### src/rtl/bot_port_master.sv
// bot_port_master: interrupt-driven port-bus master for a robot controller.
//
// When the responder raises an interrupt edge (and enable is high), the master
// acknowledges it, reads LOCX/LOCY/BOTINFO/SENSORS over the port bus, then
// writes a motor command. The command is forced to 8'h00 when any STOP_MASK
// bit is set in the captured sensors value. Edges arriving while the master is
// busy are collapsed into a single pending request, and each collapsed extra
// edge is counted in miss_cnt.
//
// Configuration macro: BOT_PORT_MASTER_LED_MIRROR_EN
//   defined   - after the motor write, the captured sensors value is also
//               written to PORT_LEDS
//   undefined - the motor write is followed directly by DONE
//
// Ports:
//   clk, reset                  system clock; synchronous active-high reset
//   port_id, out_port           bus address and write data
//   in_port                     bus read data
//   write_strobe, read_strobe   one-cycle transfer strobes
//   k_write_strobe              constant-write strobe, tied low
//   interrupt, interrupt_ack    level request / one-cycle acknowledge
//   enable                      permits new transactions to start
//   cmd_in                      motor command used when not stopped
//   locx, locy, botinfo, sensors  last captured register values
//   busy, done                  not-idle flag / end-of-transaction pulse
//   miss_cnt                    saturating count of collapsed interrupt edges
module bot_port_master #(
   parameter logic [7:0] PORT_MOTCTL  = 8'h09,
   parameter logic [7:0] PORT_LOCX    = 8'h0A,
   parameter logic [7:0] PORT_LOCY    = 8'h0B,
   parameter logic [7:0] PORT_BOTINFO = 8'h0C,
   parameter logic [7:0] PORT_SENSORS = 8'h0D,
   parameter logic [7:0] PORT_LEDS    = 8'h02,
   parameter logic [7:0] STOP_MASK    = 8'h07
) (
   input  logic       clk,
   input  logic       reset,
   output logic [7:0] port_id,
   output logic [7:0] out_port,
   input  logic [7:0] in_port,
   output logic       write_strobe,
   output logic       read_strobe,
   output logic       k_write_strobe,
   input  logic       interrupt,
   output logic       interrupt_ack,
   input  logic       enable,
   input  logic [7:0] cmd_in,
   output logic [7:0] locx,
   output logic [7:0] locy,
   output logic [7:0] botinfo,
   output logic [7:0] sensors,
   output logic       busy,
   output logic       done,
   output logic [7:0] miss_cnt
);

   typedef enum logic [3:0] {
      StIdle,
      StAck,
      StRdSetup,
      StRdStrobe,
      StRdCapt,
      StWrSetup,
      StWrStrobe,
`ifdef BOT_PORT_MASTER_LED_MIRROR_EN
      StLedSetup,
      StLedStrobe,
`endif
      StDone
   } state_e;

   state_e     state_q, state_d;
   logic [1:0] idx_q, idx_d;
   logic [7:0] port_id_q, port_id_d;
   logic [7:0] out_port_q, out_port_d;
   logic [7:0] locx_q, locx_d;
   logic [7:0] locy_q, locy_d;
   logic [7:0] botinfo_q, botinfo_d;
   logic [7:0] sensors_q, sensors_d;
   logic [7:0] miss_q, miss_d;
   logic       pending_q, pending_d;
   logic       int_q;

   logic       irq_event;
   logic       start;
   logic [7:0] motor_val;

   function automatic logic [7:0] rd_addr(input logic [1:0] idx);
      logic [7:0] addr;
      unique case (idx)
         2'd0:    addr = PORT_LOCX;
         2'd1:    addr = PORT_LOCY;
         2'd2:    addr = PORT_BOTINFO;
         default: addr = PORT_SENSORS;
      endcase
      return addr;
   endfunction

   assign irq_event = interrupt & ~int_q;
   assign start     = (state_q == StIdle) && enable && (irq_event || pending_q);
   // sensors_q is already updated by WR_SETUP, so the stop decision sees this
   // transaction's reading; cmd_in is taken live in that cycle.
   assign motor_val = ((sensors_q & STOP_MASK) != 8'h00) ? 8'h00 : cmd_in;

   always_comb begin
      state_d    = state_q;
      idx_d      = idx_q;
      port_id_d  = port_id_q;
      out_port_d = out_port_q;
      locx_d     = locx_q;
      locy_d     = locy_q;
      botinfo_d  = botinfo_q;
      sensors_d  = sensors_q;
      miss_d     = miss_q;
      pending_d  = pending_q;

      // Any edge that does not start a transaction right now is remembered;
      // a second one before service is counted as lost.
      if (start) begin
         pending_d = 1'b0;
      end else if (irq_event) begin
         pending_d = 1'b1;
         if (pending_q && (miss_q != 8'hFF)) begin
            miss_d = miss_q + 8'd1;
         end
      end

      unique case (state_q)
         StIdle: begin
            if (start) state_d = StAck;
         end
         StAck: begin
            state_d   = StRdSetup;
            idx_d     = 2'd0;
            port_id_d = PORT_LOCX;
         end
         StRdSetup:  state_d = StRdStrobe;
         StRdStrobe: state_d = StRdCapt;
         StRdCapt: begin
            unique case (idx_q)
               2'd0:    locx_d    = in_port;
               2'd1:    locy_d    = in_port;
               2'd2:    botinfo_d = in_port;
               default: sensors_d = in_port;
            endcase
            if (idx_q == 2'd3) begin
               state_d   = StWrSetup;
               port_id_d = PORT_MOTCTL;
            end else begin
               state_d   = StRdSetup;
               idx_d     = idx_q + 2'd1;
               port_id_d = rd_addr(idx_q + 2'd1);
            end
         end
         StWrSetup: begin
            state_d    = StWrStrobe;
            out_port_d = motor_val;
         end
         StWrStrobe: begin
`ifdef BOT_PORT_MASTER_LED_MIRROR_EN
            state_d    = StLedSetup;
            port_id_d  = PORT_LEDS;
            out_port_d = sensors_q;
`else
            state_d    = StDone;
`endif
         end
`ifdef BOT_PORT_MASTER_LED_MIRROR_EN
         StLedSetup:  state_d = StLedStrobe;
         StLedStrobe: state_d = StDone;
`endif
         StDone:  state_d = StIdle;
         default: state_d = StIdle;
      endcase
   end

   always_ff @(posedge clk) begin
      if (reset) begin
         state_q    <= StIdle;
         idx_q      <= 2'd0;
         port_id_q  <= 8'h00;
         out_port_q <= 8'h00;
         locx_q     <= 8'h00;
         locy_q     <= 8'h00;
         botinfo_q  <= 8'h00;
         sensors_q  <= 8'h00;
         miss_q     <= 8'h00;
         pending_q  <= 1'b0;
         int_q      <= 1'b0;
      end else begin
         state_q    <= state_d;
         idx_q      <= idx_d;
         port_id_q  <= port_id_d;
         out_port_q <= out_port_d;
         locx_q     <= locx_d;
         locy_q     <= locy_d;
         botinfo_q  <= botinfo_d;
         sensors_q  <= sensors_d;
         miss_q     <= miss_d;
         pending_q  <= pending_d;
         int_q      <= interrupt;
      end
   end

   assign port_id        = port_id_q;
   // In WR_SETUP the motor value is shown live; it is then held from out_port_q.
   assign out_port       = (state_q == StWrSetup) ? motor_val : out_port_q;
   assign read_strobe    = (state_q == StRdStrobe);
`ifdef BOT_PORT_MASTER_LED_MIRROR_EN
   assign write_strobe   = (state_q == StWrStrobe) || (state_q == StLedStrobe);
`else
   assign write_strobe   = (state_q == StWrStrobe);
`endif
   assign k_write_strobe = 1'b0;
   assign interrupt_ack  = (state_q == StAck);
   assign busy           = (state_q != StIdle);
   assign done           = (state_q == StDone);
   assign locx           = locx_q;
   assign locy           = locy_q;
   assign botinfo        = botinfo_q;
   assign sensors        = sensors_q;
   assign miss_cnt       = miss_q;

endmodule

### config.mk
export PLATFORM = ihp-sg13g2
export DESIGN_NAME = bot_port_master
export DESIGN_NICKNAME = d
export VERILOG_FILES = /design/src/rtl/bot_port_master.sv
export SDC_FILE = /design/constraint.sdc
export NUM_CORES = 1
export LEC_CHECK = 0
export ABC_AREA = 1
export BUFFER_PORTS_ARGS = -buffer_cell sg13g2_buf_4
export CAP_MARGIN = 20
export CORE_MARGIN = 25
export CORE_UTILIZATION = 53
export DETAILED_ROUTE_END_ITERATION = 10
export HOLD_SLACK_MARGIN = 0.05
export PLACE_DENSITY = 0.88
export SLEW_MARGIN = 10
export SYNTH_ARGS = -nofsm -noshare
export SYNTH_HDL_FRONTEND = slang
export SYNTH_SLANG_ARGS = --single-unit
### constraint.sdc
create_clock -name clk -period 1.2 [get_ports clk]
set_input_delay 0.06 -clock clk [delete_from_list [all_inputs] [get_ports clk]]
set_output_delay 0.06 -clock clk [all_outputs]
set_load 0.01 [all_outputs]
==> results of run 1 <==
[per-layer routing]
layer   part of all wire [%]  vias up  wire [um]
Metal5                 0.050        -          7
Metal4                   8.5        4       1180
Metal3                    37      192       5200
Metal2                    54     1358       7540
Metal1                     -     1391          -
[metrics by stage]
| stage | instance area, um^2 | std cells | setup WS (ns) |
|---|---|---|---|
| floorplan | 5370 | 371 | 0.247 |
| global placement | 6510 | 456 | 0.145 |
| detailed placement | 6510 | 456 | 0.0808 |
| CTS | 7480 | 509 | -0.0986 |
| global route | 7610 | 514 | -0.183 |
| finish | 7610 | 514 | -0.0965 |
[worst max-delay path by stage]
| stage | startpoint | slack [ns] | end | cells past startpoint |
|---|---|---|---|---|
| floorplan | miss_cnt[0] | 0.25 | miss_cnt[1] | 8 |
| global placement | state_q[0] | 0.14 | botinfo[5] | 7 |
| detailed placement | miss_cnt[0] | 0.08 | miss_cnt[0] | 9 |
| CTS | state_q[1] | -0.1 | out_port[0] | 7 |
| global route | state_q[1] | -0.18 | out_port[6] | 7 |
| finish | state_q[1] | -0.1 | out_port[0] | 7 |
[registers in the layout, indices dropped and copies added, names as in the netlist]
name and cells:
locx 8, sensors 8, idx_q 2, pending_q 1, locy 8, botinfo 8
state_q 3, port_id 4, miss_cnt 8, int_q 1, out_port_q 8
[final cells by class]
type	instances	area [um^2]	area share, %
clock buffer	17	392	5.15
clock inverter	5	27.2	0.358
inverter	45	252	3.32
multi-input combinational	186	1700	22.3
sequential	59	2900	38.1
tie	64	464	6.11
timing repair buffer	138	1880	24.7
[worst register-to-register path: stages (launching register included)]
cell and delay [ns]:
dfrbpq_2 0.20, buf_1 0.12, nor2_2 0.10, nand2_2 0.07, inv_2 0.06, nand3_1 0.08
buf_4 0.11, buf_1 0.07, buf_1 0.12, o21ai_1 0.12, a21oi_1 0.06
[power by group through the flow]
stage | Sequential [uW] | Clock (uW) | Combinational [uW]
6_report | 2760 | 1590 | 404
3_5_place_dp | 2780 | 0 | 301
5_1_grt | 2760 | 1700 | 437
4_1_cts | 2750 | 1580 | 370
2_1_floorplan | 2780 | 0 | 147
3_3_place_gp | 2780 | 0 | 292
[repair_timing]
action | 4_1_cts | 5_1_grt
setup buffers | 12 | 6
gates resized for setup | 31 | 19
hold buffers | 19 | 0
pin swaps | 6 | 10
setup endpoints to repair | 8 | 42
hold endpoints to repair | 45 | 0
[logic make-up (layout without fill, tap and decap cells)]
logic type | count (synthesis) | in the layout | share of synthesized area (%)
XOR/XNOR | 1 | 1 | 0.295
AND/OR/NAND/NOR | 96 | 96 | 15.9
flip-flops | 59 | 59 | 58.7
buffers and inverters | 62 | 205 | 8.29
AO/OA/AOI/OAI | 89 | 89 | 16.5
other | 2 | 64 | 0.295
[cell usage in the layout (no fill, tap or decap)]
master,instances
nor2_2,5
inv_1,48
dfrbpq_2,4
nor3_2,3
nor3_1,4
inv_4,1
and3_1,1
dfrbpq_1,55
dlygate4sd3_1,19
tiehi,59
and2_1,1
buf_2,8
nor2b_1,2
o21ai_1,33
nand2_2,19
nand2b_1,1
nand3b_1,2
nand2_1,38
xor2_1,1
a21oi_1,54
buf_8,27
tielo,5
inv_2,1
a21oi_2,1
nor4_2,1
nand3_1,5
nor2_1,14
buf_1,30
buf_4,71
a221oi_1,1
==> impl_summary.log, run 1 <==
INFO  metric outcome = finished with violations
INFO  metric failed_checks = fanout limit, setup timing
INFO  metric summed_instance_area_of_the_synthesized_netlist = about 4900 um^2
INFO  metric post-synth-top-count-cell = dfrbpq_1
INFO  metric vias_per_cell = 5.73
INFO  metric initial_utilization = between 50% and 60%
INFO  metric post_synth_main_area_contributors = dfrbpq_1, a21oi_1, nand2_1, o21ai_1, inv_1
INFO  metric final.setup.tns = -0.765 ns
INFO  metric timing.reg2reg.worst_path_depth = 10
INFO  metric proportion_of_layout_cells_with_a_drive_suffix_above_1 = approximately 27%
INFO  metric post-route-worst-setup-slack = -0.0965 ns
INFO  metric rsz0062_at_grt = true
INFO  metric worst_pin_slew = 0.269 ns
INFO  metric max-cap-violations = 0
INFO  metric clock-sinks = 59
INFO  metric cts-buffers-inserted = 17
INFO  metric clock_tree.root_cell = buf_4
INFO  metric p_clk_share = 33.5%
INFO  metric setup-violations-final = 13
INFO  metric groute.layer.metal3.usage = ~11%
INFO  metric p_sw_share = between 15 and 20%
INFO  metric mean_cell_area_of_the_mapped_netlist = 15.9 um^2
INFO  metric worstHoldPathCells = 7
INFO  metric yosys_warnings = 1
INFO  metric timing.hold.worst.class = input port to flop
INFO  metric timing.critical_path.slowest_stage_cell = dfrbpq_2
INFO  metric switchingPower = around 820 uW
INFO  metric p_seq_share = a little under 60%
INFO  metric cpLargestDelayFamily = simple AND/OR/NAND/NOR gates
INFO  metric timing.critical_path.slowest_cell_delay = 0.20 ns
INFO  metric arrival_time_at_the_worst_endpoint = about 1.2 ns
INFO  metric floorplan.die.height = 146 um
INFO  metric worst_setup_path_end_kind = primary output
INFO  metric cts_buffer_depth = 2
INFO  metric hpwl = 8910 um
INFO  metric min_period_over_period = 108%
INFO  metric final_net_count = about 530
INFO  metric yosys.area.top_type = dfrbpq_1
INFO  metric first_pass_iters = 5
INFO  metric ant_nets = 0
INFO  metric fanout_violations = 1
INFO  metric ir_drop = around 6.0 mV
INFO  metric cts.reportedPaths.clkPinSlew = roughly 0.030 ns
INFO  metric post_drt_wl_per_cell = between 20 and 30 um
INFO  metric drt_wl_total = around 14000 um
INFO  metric share_comb_of_total_power = 8.5%
INFO  metric detail_route.iter0.violations = approximately 320
INFO  metric vias = about 3000
INFO  metric areaGrowthSynthToFinish = 54.6%
INFO  metric synth-seq-cells = just under 60
INFO  metric gp_routability_congestion = roughly 0.56
INFO  metric powerDensity = between 600 and 700 nW/um^2
INFO  metric grt_use_metal4 = less than 1%
INFO  metric final-max-slew-violation-count = 0
INFO  metric core_region_area = about 9000 um^2
INFO  metric metal2_track_demand_over_resource_in_global_routing = 24.2%
INFO  metric syn_inst = between 300 and 400
INFO  metric worst-endpoint-required = 1.14 ns
INFO  metric cts_tree = built
INFO  metric pin_count = slightly above 80
INFO  metric final.setup_skew = between 0.006 and 0.007 ns
INFO  metric grt_pass1_vias = around 2800
INFO  metric worst-path-buf-inv = 3
INFO  metric rr_startpoint = state_q[1]
INFO  metric synth_commonest_cells = dfrbpq_1, a21oi_1, nand2_1, inv_1, o21ai_1
INFO  metric worstHoldStart = cmd_in[6]
INFO  metric tapCellCount = 0
INFO  metric max_clock_freq = a little under 800 MHz
INFO  metric internal_power = between 3000 and 4000 uW
INFO  metric dieWidth = 146 um
INFO  metric htreeDepth = 4
INFO  metric synth.yosys.seq_area_share = about three fifths
INFO  metric top_usage_layer = Metal2
INFO  metric reg2reg_slack = -0.03 ns
INFO  metric report.final.hold_viol_count = 0
INFO  metric period_needed = 1.30 ns
INFO  metric holdPathEnd = out_port_q[6]
INFO  metric ys.flop_type = dfrbpq_1
INFO  metric worst_slew_margin_rel = between 80% and 90%
INFO  metric dieArea = between 20000 and 25000 um^2
INFO  metric n_fill_cell = ~270
INFO  metric worst_hold_check_slack = about 0.17 ns
INFO  metric final_core_utilization = 84.3%
INFO  metric cp_cell_sequence = inv_4 > nand3_1 > nor4_2 > buf_8 > nand2_2 > nand2_2 > buf_8
INFO  metric p_leak = ~0.17 uW
INFO  metric critical_path_peak_fanout = 8
INFO  metric n_antenna_cell = 0
INFO  metric reg2reg_to = locy[6]
INFO  metric globalRoute.totalOverflow = 0
INFO  metric globalRouteTotalUtil = just under 9%
INFO  metric worstSetupPathType = flop to primary output
INFO  metric yosysUniqueCellTypes = 26
INFO  metric design_power_total = 4750 uW
INFO  metric grt_start_max_net_pins = 17
INFO  metric buffer_ports.inserted = 76
INFO  metric grt_first_pass_wirelength = approximately 20000 um
INFO  metric fp-row-count = 25
INFO  metric route.detailed.drc = 0
INFO  metric number_of_antenna_violations_at_the_first_check_in_global_routing = 0
INFO  metric post-synth-top-area-fraction = roughly three fifths
INFO  metric critical_path.startpoint_type = flop
INFO  metric insertion_delay_of_the_later_clocked_pin_in_the_worst_skew_pair = ~0.33 ns
No activity file was read; power rests on OpenSTA's default activity.
==> run 2: changes to the inputs <==
GPL_TIMING_DRIVEN = 0   (was unset)
SKIP_CTS_REPAIR_TIMING = 1   (was unset)
==> run 2 against run 1 <==
Against the previous run: the flow still finishes with violations (fanout limit, setup timing); sequential share of layout area is 0.97 points lower; combinational power is 9.4% higher; wire length is 15% higher; maximum frequency is 7.8% lower; clock-buffer cell count stayed put; utilization is 2.2 points higher; power is 1.8% higher; setup slack worse by 0.11 ns; first-iteration DRC count is 15% higher; die area stayed put; flip-flop and latch count stayed put; critical path type unchanged; largest power group unchanged; highest routed layer unchanged.
==> impl_summary.log, run 2 (synthesized netlist as in run 1, its figures left out) <==
INFO  metric fp-row-count = 25 (unchanged)
INFO  metric proportion_of_layout_cells_with_a_drive_suffix_above_1 = 25.7% (-1.7 points)
INFO  metric timing.critical_path.slowest_cell_delay = 0.19 ns (about the same)
INFO  metric worstHoldStart = reset
INFO  metric core_region_area = 9030 um^2 (unchanged)
INFO  metric wl_metal3 = 5880 um (+13%)
INFO  metric buffer_ports.inserted = 75 (-1.3%)
INFO  metric tapCellCount = 0 (unchanged)
INFO  metric max_clock_freq = 711 MHz (-7.8%)
INFO  metric floorplan.die.height = 146 um (unchanged)
INFO  metric vias_per_cell = 5.96 (+4.0%)
INFO  metric arrival_time_at_the_worst_endpoint = 1.35 ns (+0.11 ns)
INFO  metric post-route-worst-setup-slack = -0.207 ns (-0.110 ns)
INFO  metric ir_drop = 9.96 mV (+67%)
INFO  metric period_needed = 1.41 ns (+0.110 ns)
INFO  metric globalRouteTotalUtil = 7.76% (-0.89 points)
INFO  metric dieWidth = 146 um (unchanged)
INFO  metric min_period_over_period = 117% (+9.2 points)
INFO  metric commonest_non_fill_non_tap_cells_in_the_layout = buf_4, tiehi, dfrbpq_1
INFO  metric worstSetupPathType = flop to primary output
INFO  metric dieArea = 21400 um^2 (unchanged)
INFO  metric insertion_delay_of_the_later_clocked_pin_in_the_worst_skew_pair = 0.33 ns (about the same)
INFO  metric powerDensity = 620 nW/um^2 (-0.74%)
INFO  metric most_common_cell_after_layout_fill_and_taps_aside = buf_4
INFO  metric final.setup.tns = -2.05 ns (-1.29 ns)
INFO  metric final_net_count = 554 (+4.3%)
INFO  metric detail_route.iter0.violations = 374 (+15%)
INFO  metric clock_tree.root_cell = buf_4
INFO  metric ant_nets = 0 (unchanged)
INFO  metric cts.reportedPaths.clkPinSlew = 0.03 ns (about the same)
INFO  metric areaGrowthSynthToFinish = 58.5%
INFO  metric reg2reg_slack = -0.11 ns (-0.08 ns)
INFO  metric cts_tree = built
INFO  metric drt_wl_total = 16100 um (+15%)
INFO  metric cts-buffers-inserted = 17 (unchanged)
INFO  metric design_power_total = 4840 uW (+1.8%)
INFO  metric timing.hold.worst.class = input port to flop
INFO  metric grt_pass1_vias = 2606 (-5.4%)
INFO  metric worst_slew_margin_rel = 88.1% (-1.1 points)
INFO  metric htreeDepth = 4 (unchanged)
INFO  metric globalRoute.totalOverflow = 0 (unchanged)
INFO  metric max-cap-violations = 0 (unchanged)
INFO  metric rr_startpoint = state_q[1]
INFO  metric initial_utilization = 54.5% (unchanged)
INFO  metric p_leak = 0.162 uW (-4.6%)
INFO  metric cts_buffer_depth = 2 (unchanged)
INFO  metric worst_pin_slew = 0.297 ns (+0.0288 ns)
INFO  metric clock-sinks = 59 (unchanged)
INFO  metric critical_path.startpoint_type = flop
INFO  metric preCtsSetupSlack = -0.180 ns (-0.260 ns)
INFO  metric worst_hold_check_slack = 0.0848 ns (-0.0888 ns)
INFO  metric highest_layer = Metal5
INFO  metric final-max-slew-violation-count = 0 (unchanged)
INFO  metric rsz0062_at_grt = true
INFO  metric route.detailed.drc = 0 (unchanged)
INFO  metric outcome = finished with violations
INFO  metric hpwl = 9260 um (+3.9%)
INFO  metric metal2Wirelength = 8590 um (+14%)
INFO  metric final.setup_skew = 0.00533 ns (-0.000996 ns)
INFO  metric grt_start_max_net_pins = 17 (unchanged)
INFO  metric fanout_violations = 1 (unchanged)
INFO  metric first_pass_iters = 5 (unchanged)
INFO  metric worst_setup_path_end_kind = primary output
INFO  metric setup-violations-final = 21 (+8)
INFO  metric failed_checks = fanout limit, setup timing
INFO  metric worst-endpoint-required = 1.14 ns (about the same)
INFO  metric critical_path_peak_fanout = 8 (unchanged)
INFO  metric metal4_length = 1570 um (+32%)
INFO  metric post_drt_wl_per_cell = 29.9 um (+10%)
INFO  metric report.final.hold_viol_count = 0 (unchanged)
INFO  metric gp_routability_congestion = 0.543 (-2.3%)
INFO  metric timing.critical_path.slowest_stage_cell = dfrbpq_2
INFO  metric setup.worst_path.start = state_q[1]
INFO  metric cp_cell_sequence = inv_2 > nand3_1 > buf_4 > buf_16 > nor4_2 > buf_8 > nand2_2 > nand2_2 > buf_8
INFO  metric grt_first_pass_wirelength = 18100 um (-9.9%)
INFO  metric number_of_antenna_violations_at_the_first_check_in_global_routing = 0 (unchanged)
INFO  metric pin_count = 82 (unchanged)
INFO  metric vias = 3201 (+8.7%)
INFO  metric n_antenna_cell = 0 (unchanged)
## run 2: cell types whose count changed in the layout (fill, tap and decap cells not counted), sizes merged
cell,delta
buf,+23
## run 2: power by group
group | internal (uW) | total, uW | switching (uW)
Combinational | 193 | 442 | 249
Clock | 1020 | 1640 | 623
Sequential | 2730 | 2760 | 24.8
## run 2: cell type report
cell class	count	area (um^2)
timing repair buffer	144	1930
multi-input combinational	186	1680
clock buffer	17	392
fill	255	1220
tie	64	464
sequential	59	2900
inverter	45	249
buffer	17	165
clock inverter	5	27.2
## run 2: per-stage QoR
step	cells	cell area, um^2	utilization (%)
floorplan	371	5370	-
global placement	446	6460	71.6
detailed placement	458	6550	72.5
CTS	480	6970	77.2
global route	537	7800	86.4
finish	537	7800	86.4
## run 2: layer usage
layer   GRT usage (%)  up-vias
Metal4          0.491        6
Metal5              0        -
Metal2           20.5     1506
Metal1              -     1429
Metal3           11.3      260
## run 2: path summary, 6_finish.rpt
check | cells after the start | to
max | 9 | out_port[0]
min | 3 | port_id[2]
max reg2reg | 9 | botinfo[1]
min reg2reg | 2 | locy[0]
## run 2: critical path, delay by kind of cell (launching register included)
family	cells	cell delay, ns
buffers and inverters	5	0.44
flip-flops	1	0.19
AND/OR/NAND/NOR	4	0.39
==> run 3: changes to the inputs <==
clock period = 1.52 ns   (was 1.2 ns; I/O delays follow)
==> run 3 against run 2 <==
Against the previous run: the flow finishes with violations (fanout limit); sequential share of layout area grew 2.3 points; first-iteration DRC count shrank 25%; die area is the same; non-clock buffer count shrank 34; flip-flop and latch count is the same; register-to-register slack gained 0.18 ns; critical path depth grew 1; clock power shrank 24%; sequential power shrank 21%; power shrank 23%; largest power group unchanged.
==> impl_summary.log, run 3 (synthesized netlist as in run 1, its figures left out) <==
INFO  metric outcome = finished with violations
INFO  metric failed_checks = fanout limit
INFO  metric critical_path.startpoint_type = flop
INFO  metric areaGrowthSynthToFinish = 49.1%
INFO  metric max_clock_freq = 690 MHz
INFO  metric post_drt_wl_per_cell = 26.6 um (-11%)
INFO  metric ir_drop = 4.45 mV (-55%)
INFO  metric critical_path_peak_fanout = 8 (unchanged)
INFO  metric worst_slew_margin_rel = 87.8% (-0.31 points)
INFO  metric post-route-worst-setup-slack = 0.0706 ns (+0.277 ns)
INFO  metric postPlaceCellArea = 6550 um^2 (unchanged)
INFO  metric powerDensity = 507 nW/um^2 (-18%)
INFO  metric cts_buffer_depth = 2 (unchanged)
INFO  metric cts_tree = built
INFO  metric tapCellCount = 0 (unchanged)
INFO  metric hpwl = 9260 um (unchanged)
INFO  metric drt_wl_total = 13400 um (-17%)
INFO  metric globalRoute.totalOverflow = 0 (unchanged)
INFO  metric max-cap-violations = 0 (unchanged)
INFO  metric grt_pass1_vias = 2606 (unchanged)
INFO  metric first_pass_iters = 4 (-1)
INFO  metric cts.reportedPaths.clkPinSlew = 0.03 ns (about the same)
INFO  metric fanout_violations = 1 (unchanged)
INFO  metric worst_hold_check_slack = 0.284 ns (+0.199 ns)
INFO  metric preCtsSetupSlack = 0.140 ns (+0.320 ns)
INFO  metric buffer_ports.inserted = 75 (unchanged)
INFO  metric report.final.hold_viol_count = 0 (unchanged)
INFO  metric grt_start_max_net_pins = 17 (unchanged)
INFO  metric insertion_delay_of_the_later_clocked_pin_in_the_worst_skew_pair = 0.33 ns (about the same)
INFO  metric min_period_over_period = 95.4%
INFO  metric clock_tree.root_cell = buf_4
INFO  metric dieArea = 21400 um^2 (unchanged)
INFO  metric period_needed = ~1.4 ns
INFO  metric setup-violations-final = 0 (-100%)
INFO  metric worst_pin_slew = 0.305 ns (+0.00770 ns)
INFO  metric ant_nets = 0 (unchanged)
INFO  metric final_net_count = 520 (-6.1%)
INFO  metric design_power_total = 3720 uW (-23%)
INFO  metric vias = 2813 (-12%)
INFO  metric initial_utilization = 54.5% (unchanged)
INFO  metric fp-row-count = 25 (unchanged)
INFO  metric pin_count = 82 (unchanged)
INFO  metric htreeDepth = 4 (unchanged)
INFO  metric clock-sinks = 59 (unchanged)
INFO  metric number_of_antenna_violations_at_the_first_check_in_global_routing = 0 (unchanged)
INFO  metric cts-buffers-inserted = 17 (unchanged)
INFO  metric core_region_area = 9030 um^2 (unchanged)
INFO  metric globalRouteTotalUtil = 7.76% (unchanged)
INFO  metric arrival_time_at_the_worst_endpoint = 1.64 ns (+0.29 ns)
INFO  metric timing.hold.worst.class = input port to flop
INFO  metric grt_first_pass_wirelength = 18100 um (unchanged)
INFO  metric worstSetupPathType = flop to flop
INFO  metric final.setup_skew = 0.00311 ns (-0.00222 ns)
INFO  metric n_antenna_cell = 0 (unchanged)
INFO  metric vias_per_cell = 5.59 (-6.2%)
INFO  metric detail_route.iter0.violations = 281 (-25%)
INFO  metric gp_routability_congestion = 0.543 (unchanged)
INFO  metric final-max-slew-violation-count = 0 (unchanged)
INFO  metric commonest_non_fill_non_tap_cells_in_the_layout = buf_4, tiehi, dfrbpq_1
INFO  metric worst_setup_path_end_kind = flop
INFO  metric dieWidth = 146 um (unchanged)
INFO  metric stdcell_count = 503 (-6.3%)
INFO  metric post-place-cells = 458 (unchanged)
INFO  metric worst-endpoint-required = 1.72 ns (+0.58 ns)
INFO  metric proportion_of_layout_cells_with_a_drive_suffix_above_1 = 22.5% (-3.2 points)
INFO  metric finalInstanceArea = 7340 um^2 (-5.9%)
INFO  metric most_common_cell_after_layout_fill_and_taps_aside = buf_4
INFO  metric route.detailed.drc = 0 (unchanged)
INFO  metric floorplan.die.height = 146 um (unchanged)
INFO  metric p_leak = 0.174 uW (+7.5%)
==> run 3: changes by cell type in the layout (fill, tap and decap cells not counted) <==
cell | previous run | this run
buf_16 | 1 | 0
nor2_2 | 4 | 3
buf_1 | 52 | 25
nor3_2 | 2 | 1
buf_4 | 73 | 79
nor2_1 | 15 | 16
nand2_2 | 19 | 3
nor3_1 | 5 | 6
buf_2 | 6 | 3
nand2_1 | 38 | 54
buf_8 | 27 | 18
==> run 3: area by class of cell <==
class                           count  area (um^2)
Multi-Input combinational cell    186         1610
Buffer                             17          160
Tie cell                           64          464
Inverter                           45          249
Timing Repair Buffer              110         1540
Clock inverter                      5         27.2
Sequential cell                    59         2900
Clock buffer                       17          392
Fill cell                         317         1690
==> run 3: worst max-delay path, stage by stage, from the launching register on <==
cell	delay, ns
dfrbpq_2	0.19
buf_1	0.10
nor2_2	0.08
nand2_2	0.13
inv_2	0.08
nand3_1	0.09
buf_2	0.16
buf_4	0.11
buf_1	0.15
o21ai_1	0.15
a21oi_1	0.08
==> run 3: per-stage QoR <==
| step | utilization (%) | setup TNS (ns) |
|---|---|---|
| final | 81.3 | 0 |
| after CTS | 77.2 | -1.47 |
| after global placement | 71.6 | 0 |
| after detailed placement | 72.5 | 0 |
| after floorplan | - | 0 |
| after global routing | 81.3 | -0.0729 |
==> run 3: path summary, 6_finish.rpt <==
kind / end / slack [ns] / from / depth (start not counted)
hold / removal: out_port_q[1] / 0.28 / reset / 3
hold reg to reg: port_id[0] / 0.30 / port_id[0] / 2
setup / recovery: locy[5] / 0.07 / state_q[1] / 10
setup reg to reg: locy[5] / 0.07 / state_q[1] / 10
==> run 3: power by group <==
| group | switching, uW | total (uW) | internal (uW) |
|---|---|---|---|
| Combinational | 164 | 297 | 133 |
| Clock | 445 | 1250 | 801 |
| Sequential | 22.0 | 2180 | 2160 |
| Total | 630 | 3720 | 3090 |
==> run 3: metal layers <==
layer   vias to the layer above  wire length, um  GRT usage (%)  part of all wire (%)
Metal5                        -                0              0                     0
Metal4                        0             1120          0.491                   8.4
Metal3                      163             5110           11.3                    38
Metal2                     1287             7170           20.5                    54
Metal1                     1363                -              -                     -
